`src/rtl/regfile_pkg.sv`:
```
// regfile_pkg: shared types, constants and helpers for register_file_mp
package regfile_pkg;

    typedef enum logic {IDLE, DUMP} dump_state_t;

    localparam int ZERO_REG = 0;

    function automatic int addr_w(input int n);
        return $clog2(n);
    endfunction

endpackage

```
`src/rtl/regfile_dump_fsm.sv`:
```
// regfile_dump_fsm: streams every register entry out, one per clock, on request
module regfile_dump_fsm
    import regfile_pkg::*;
#(
    parameter int XLEN  = 32,
    parameter int NREGS = 32,
    localparam int ADDR_W = addr_w(NREGS)
) (
    input  logic              clk,
    input  logic              rst,
    input  logic              tr,
    output logic [ADDR_W-1:0] rd_idx,
    input  logic [XLEN-1:0]   rd_data,
    output logic              dump_valid,
    output logic [ADDR_W-1:0] dump_idx,
    output logic [XLEN-1:0]   dump_data,
    output logic              dump_busy,
    output logic              dump_done
);

    localparam int CW = ADDR_W + 1;

    dump_state_t       state_q, state_d;
    logic [CW-1:0]     cnt_q, cnt_d;
    logic              valid_q, valid_d;
    logic [ADDR_W-1:0] idx_q, idx_d;
    logic [XLEN-1:0]   data_q, data_d;
    logic              done_q, done_d;

    assign rd_idx     = cnt_q[ADDR_W-1:0];
    assign dump_valid = valid_q;
    assign dump_idx   = idx_q;
    assign dump_data  = data_q;
    assign dump_busy  = state_q == DUMP;
    assign dump_done  = done_q;

    always_comb begin
        state_d = state_q;
        cnt_d   = cnt_q;
        valid_d = 1'b0;
        idx_d   = idx_q;
        data_d  = data_q;
        done_d  = 1'b0;
        if (state_q == IDLE) begin
            if (tr) begin
                state_d = DUMP;
                cnt_d   = '0;
            end
        end else if (cnt_q == CW'(NREGS)) begin
            state_d = IDLE;
            done_d  = 1'b1;
        end else begin
            valid_d = 1'b1;
            idx_d   = cnt_q[ADDR_W-1:0];
            data_d  = rd_data;
            cnt_d   = cnt_q + 1'b1;
        end
    end

    always_ff @(posedge clk) begin
        if (rst) begin
            state_q <= IDLE;
            cnt_q   <= '0;
            valid_q <= 1'b0;
            idx_q   <= '0;
            data_q  <= '0;
            done_q  <= 1'b0;
        end else begin
            state_q <= state_d;
            cnt_q   <= cnt_d;
            valid_q <= valid_d;
            idx_q   <= idx_d;
            data_q  <= data_d;
            done_q  <= done_d;
        end
    end

endmodule

```
`src/rtl/register_file_mp.sv`:
```
// register_file_mp: multi-read-port register file with write bypass; dump engine under REGFILE_DUMP_EN
module register_file_mp
    import regfile_pkg::*;
#(
    parameter int XLEN  = 32,
    parameter int NREGS = 32,
    parameter int NREAD = 2,
    localparam int ADDR_W = addr_w(NREGS)
) (
    input  logic                    clk,
    input  logic                    rst,
    input  logic [NREAD*ADDR_W-1:0] rs,
    output logic [NREAD*XLEN-1:0]   rsData,
    input  logic [ADDR_W-1:0]       rd,
    input  logic                    writeEnable,
    input  logic [XLEN-1:0]         data,
    input  logic                    tr,
    output logic                    dumpValid,
    output logic [ADDR_W-1:0]       dumpIdx,
    output logic [XLEN-1:0]         dumpData,
    output logic                    dumpBusy,
    output logic                    dumpDone
);

    logic [XLEN-1:0] regs_q [NREGS];
    logic [XLEN-1:0] regs_d [NREGS];
    logic            wr_ok;

    assign wr_ok = writeEnable && rd != ADDR_W'(ZERO_REG);

    always_comb begin
        regs_d = regs_q;
        if (wr_ok) regs_d[rd] = data;
    end

    always_ff @(posedge clk) begin
        if (rst) regs_q <= '{default: '0};
        else     regs_q <= regs_d;
    end

    // Register 0 is never written, so the array path already reads it as 0.
    for (genvar k = 0; k < NREAD; k++) begin : g_rd
        logic [ADDR_W-1:0] a;
        assign a = rs[k*ADDR_W +: ADDR_W];
        assign rsData[k*XLEN +: XLEN] = (wr_ok && rd == a) ? data : regs_q[a];
    end

`ifdef REGFILE_DUMP_EN
    logic [ADDR_W-1:0] dump_rd_idx;

    regfile_dump_fsm #(.XLEN(XLEN), .NREGS(NREGS)) u_dump (
        .clk        (clk),
        .rst        (rst),
        .tr         (tr),
        .rd_idx     (dump_rd_idx),
        .rd_data    (regs_q[dump_rd_idx]),
        .dump_valid (dumpValid),
        .dump_idx   (dumpIdx),
        .dump_data  (dumpData),
        .dump_busy  (dumpBusy),
        .dump_done  (dumpDone)
    );
`else
    logic unused_tr;
    assign unused_tr = tr;
    assign dumpValid = 1'b0;
    assign dumpIdx   = '0;
    assign dumpData  = '0;
    assign dumpBusy  = 1'b0;
    assign dumpDone  = 1'b0;
`endif

endmodule

```
`config.mk`:
```
export PLATFORM = ihp-sg13g2
export DESIGN_NAME = register_file_mp
export DESIGN_NICKNAME = d
export VERILOG_FILES = /design/src/rtl/regfile_pkg.sv /design/src/rtl/regfile_dump_fsm.sv /design/src/rtl/register_file_mp.sv
export SDC_FILE = /design/constraint.sdc
export NUM_CORES = 2
export LEC_CHECK = 0
export BUFFER_PORTS_ARGS = -buffer_cell sg13g2_buf_2
export CAP_MARGIN = 40
export CORE_ASPECT_RATIO = 1.25
export CORE_MARGIN = 18
export CORE_UTILIZATION = 55
export CTS_CLUSTER_SIZE = 8
export DETAILED_ROUTE_END_ITERATION = 10
export PLACE_DENSITY_LB_ADDON = 0.05
export SYNTH_ARGS = -nofsm -noshare
export SYNTH_HDL_FRONTEND = slang
export SYNTH_SLANG_ARGS = --single-unit
```
`constraint.sdc`:
```
create_clock -name clk -period 1 [get_ports clk]
set_clock_uncertainty 0.1 [all_clocks]
set_input_delay 0.05 -clock clk [delete_from_list [all_inputs] [get_ports clk]]
set_output_delay 0.05 -clock clk [all_outputs]
set_load 0.005 [all_outputs]
```
==> metrics.md <==
| Metric | Value |
|---|---|
| Largest reg by FF count | `regs_q` |
| Switching power | `18500 µW` |
| Crit path arrival time | `2.04 ns` |
| Comb pwr share | `a little under a tenth` |
| Crit path capture type | `output port` |
| Routed wl Metal3 | `around 150000 µm` |
| Synth Flop Type | `dfrbpq_1` |
| Reg-to-Reg End | `regs_q[96]$_SDFFE_PP0P_` |
| Hold Path Stages | `8` |
| Top Registers | `regs_q x992` |
| First-pass GRT wire length | `508000 µm` |
| Drt pass-1 iters | `6` |
| FMAX | `457 MHz` |
| Nets | `9681` |
| Top cell type's share of synthesized area | `43.9%` |
| Final hold vios | `0` |
| Ys Warns | `1` |
| Slew @ Worst Pin | `0.614 ns` |
| # H-tree levels | `5` |
| Switching Fraction | `18.0%` |
| Total number of clock tree sinks | `992` |
| Seq pwr share | `52.6%` |
| Tmin final | `2.19 ns` |
| Critical R2R Launch | `regs_q[96]$_SDFFE_PP0P_` |
| Hpwl dp | `281000 µm` |
| Post-synthesis cell area | `between 0.1 and 0.15 mm²` |
| Peak VDD IR | `47.2 mV` |
| Vias in the first global route | `58200` |
| Average wire per standard cell | `37.9 µm` |
| Finished Cell Area | `0.150 mm²` |
| WS Path Type | `flop to output port` |
| Finish-stage setup viols | `872` |
| Worst-path clk slew | `approximately 0.020 ns` |
| RSZ-0062 raised after global routing | `true` |
| CTS Buffer Depth | `4` |
| Cts bufs inserted | `approximately 170` |
| Final antenna-violating net count | `0` |
| Seq/Total Area, Yosys | `approximately 44%` |
| CTS Root Cell | `buf_16` |
| Proportion of power drawn by the clock network | `between 30% and 40%` |
| Cell taking the most area after synthesis | `dfrbpq_1` |
| CORE AREA | `around 0.2 mm²` |
| Largest net degree at the start of global routing | `17` |
| Initial antenna violation count | `12` |
| Full die area | `roughly 0.24 mm²` |
| Pwr/cell area | `between 600 and 700 mW/mm²` |
| Area Growth Syn to Fin | `35.8%` |
| Final setup margin | `-1.19 ns` |
| Worst skew pair latency | `between 0.4 and 0.5 ns` |
| Worst hold path class | `input port to flop` |
| Slew margin rel. | `75.5%` |
| Via density | `6.54` |
| I/O pin total | `155` |
| Final WL | `365000 µm` |
| Maxcap violations | `0` |
| Share of layout cells above drive strength 1 | `19.1%` |
| Worst setup path endpoint | `rsData[8]` |
| Avg Cell Area, Syn | `17.1 µm²` |
| Max reg flops | `992` |
| Crit path from | `regs_q[680]$_SDFFE_PP0P_` |
| Hold_ws | `0.161 ns` |
| Wl on Metal2 | `172000 µm` |
| Fin. max-slew vios | `0` |
| # rows | `~130` |
| Failing checks | `max-fanout violations, negative setup slack` |
| Die width | `437 µm` |
| Die H | `538 µm` |
| Mapped Cells | `6465` |
| Cell variety after synth | `36` |
| CTS tree | `built` |
| Max-fanout violation count | `1` |
| Register-to-Register Path Depth | `3` |
| Commonest cells in the netlist | `nand2_1 (2158), a21oi_1 (1021), dfrbpq_1 (992)` |
| Synth area leaders | `dfrbpq_1 (44%), nand2_1 (14%), mux4_1 (13%), a21oi_1 (8.4%), mux2_1 (3.5%)` |
| Gr usage total | `19.6%` |
| Residual DRC | `0` |
| DR vias | `63000` |
| CP Launch Type | `flop` |
| Status | `complete, but fails checks` |
| Period utilisation layout | `219%` |
| Fillcell total | `8739` |
| Critical Path Fanout Max | `2` |
| Metal4 wire length | `44900 µm` |
| Gpl congestion | `between 0.6 and 0.7` |
| R2R Setup Slk | `0.22 ns` |
| 1st-iter DRT viols | `roughly 6600` |
| Synthesis-stage register bit count | `992` |
| Fin cells | `9633` |
| Post-Place Worst Slack | `-1.29 ns` |
| Tapcell Cnt | `0` |
| # port buffers | `113` |
| Post-Place Cell Area | `0.140 mm²` |
| Worst Path Required | `~0.85 ns` |
| Initial Util | `55.3%` |
| Top-count cell post-synth | `nand2_1` |
| Internal power | `between 80000 and 90000 µW` |
| Leakage Power | `4.23 µW` |
| GRT Residual Overflow | `0` |
| Placed Cells incl. Taps | `~9400` |
## kinds of logic after synthesis
family	synth area share, %
flops	43.9
mux	16.7
compound gates	11.3
xor+xnor	0.118
other cells	0.0131
simple gates	18.6
buf+inv	9.39
## cell usage in the layout, fill, tap and decap left out, drive strengths merged
cell type	Yosys	routed
xnor2	3	3
and4	2	2
a221oi	79	79
nor4	22	22
tiehi	1	992
xor2	6	6
and2	5	5
nand3b	3	3
buf	804	2903
mux2	214	214
dlygate4sd2	0	13
nor2	181	181
nand3	119	119
nor2b	45	45
inv	41	41
o21ai	113	113
or4	12	12
nand2	2158	2158
tielo	1	40
nand4	40	40
or2	38	38
nand2b	22	22
nor3	65	65
or3	1	1
dlygate4sd3	0	25
a21oi	1021	1021
a22oi	94	94
dfrbpq	992	992
mux4	383	383
antennanp	0	1
## power by group through the flow
stage	sequential [µW]	clock (µW)	combinational, µW
2_1_floorplan	54700	0	5100
3_3_place_gp	54700	0	8920
3_5_place_dp	54700	0	8990
4_1_cts	54300	38900	9300
5_1_grt	54300	40400	10100
6_report	54300	39200	9640
## timing repair
| action | in CTS | in global routing |
|---|---|---|
| hold buffers | 33 | 6 |
| setup buffers | 51 | 22 |
| gates resized for setup | 294 | 145 |
| hold endpoints to repair | 915 | 93 |
| setup endpoints to repair | 79 | 362 |
| pin swaps | 173 | 116 |
## through the flow
stage | power (µW) | util (%) | setup TNS [ns]
floorplan | 59800 | - | -7.41
global placement | 63600 | 69.9 | -417.21
detailed placement | 63700 | 70.0 | -441.23
CTS | 102000 | 74.9 | -63.66
global route | 105000 | 75.2 | -208.70
finish | 103000 | 75.2 | -237.80
## final cells by class
cell class	instances	area, µm²	area share [%]
Antenna cell	1	5.44	0.00362
Clock buffer	177	8030	5.34
Inverter	41	247	0.164
Multi-Input combinational cell	4626	52600	35.0
Sequential cell	992	49000	32.6
Tie cell	1032	7490	4.98
Timing Repair Buffer	2764	33000	21.9
## worst max-delay path, stage by stage, from the launching register on
cell and delay (ns):
dfrbpq_2 0.19, mux4_1 0.24, nand2_2 0.07, nand3_1 0.07
nand3_1 0.12, buf_4 0.12, o21ai_1 0.48, buf_4 0.25
buf_8 0.08
## metal layers
layer	part of all wire, %	global-route usage, %	up-vias
Metal1	-	-	28800
Metal2	47	48.4	29800
Metal3	40	28.5	4245
Metal4	12	3.38	117
Metal5	0.38	0.111	-
## worst min path at each step
stage / startpoint / end
after floorplan: data[0] / regs_q[64]$_SDFFE_PP0P_
after global placement: regs_q[842]$_SDFFE_PP0P_ / regs_q[842]$_SDFFE_PP0P_
after detailed placement: regs_q[593]$_SDFFE_PP0P_ / regs_q[593]$_SDFFE_PP0P_
after CTS: rd[1] / regs_q[395]$_SDFFE_PP0P_
after global routing: rd[1] / regs_q[395]$_SDFFE_PP0P_
final: rd[1] / regs_q[395]$_SDFFE_PP0P_
Power figures use the tool's default switching activity.
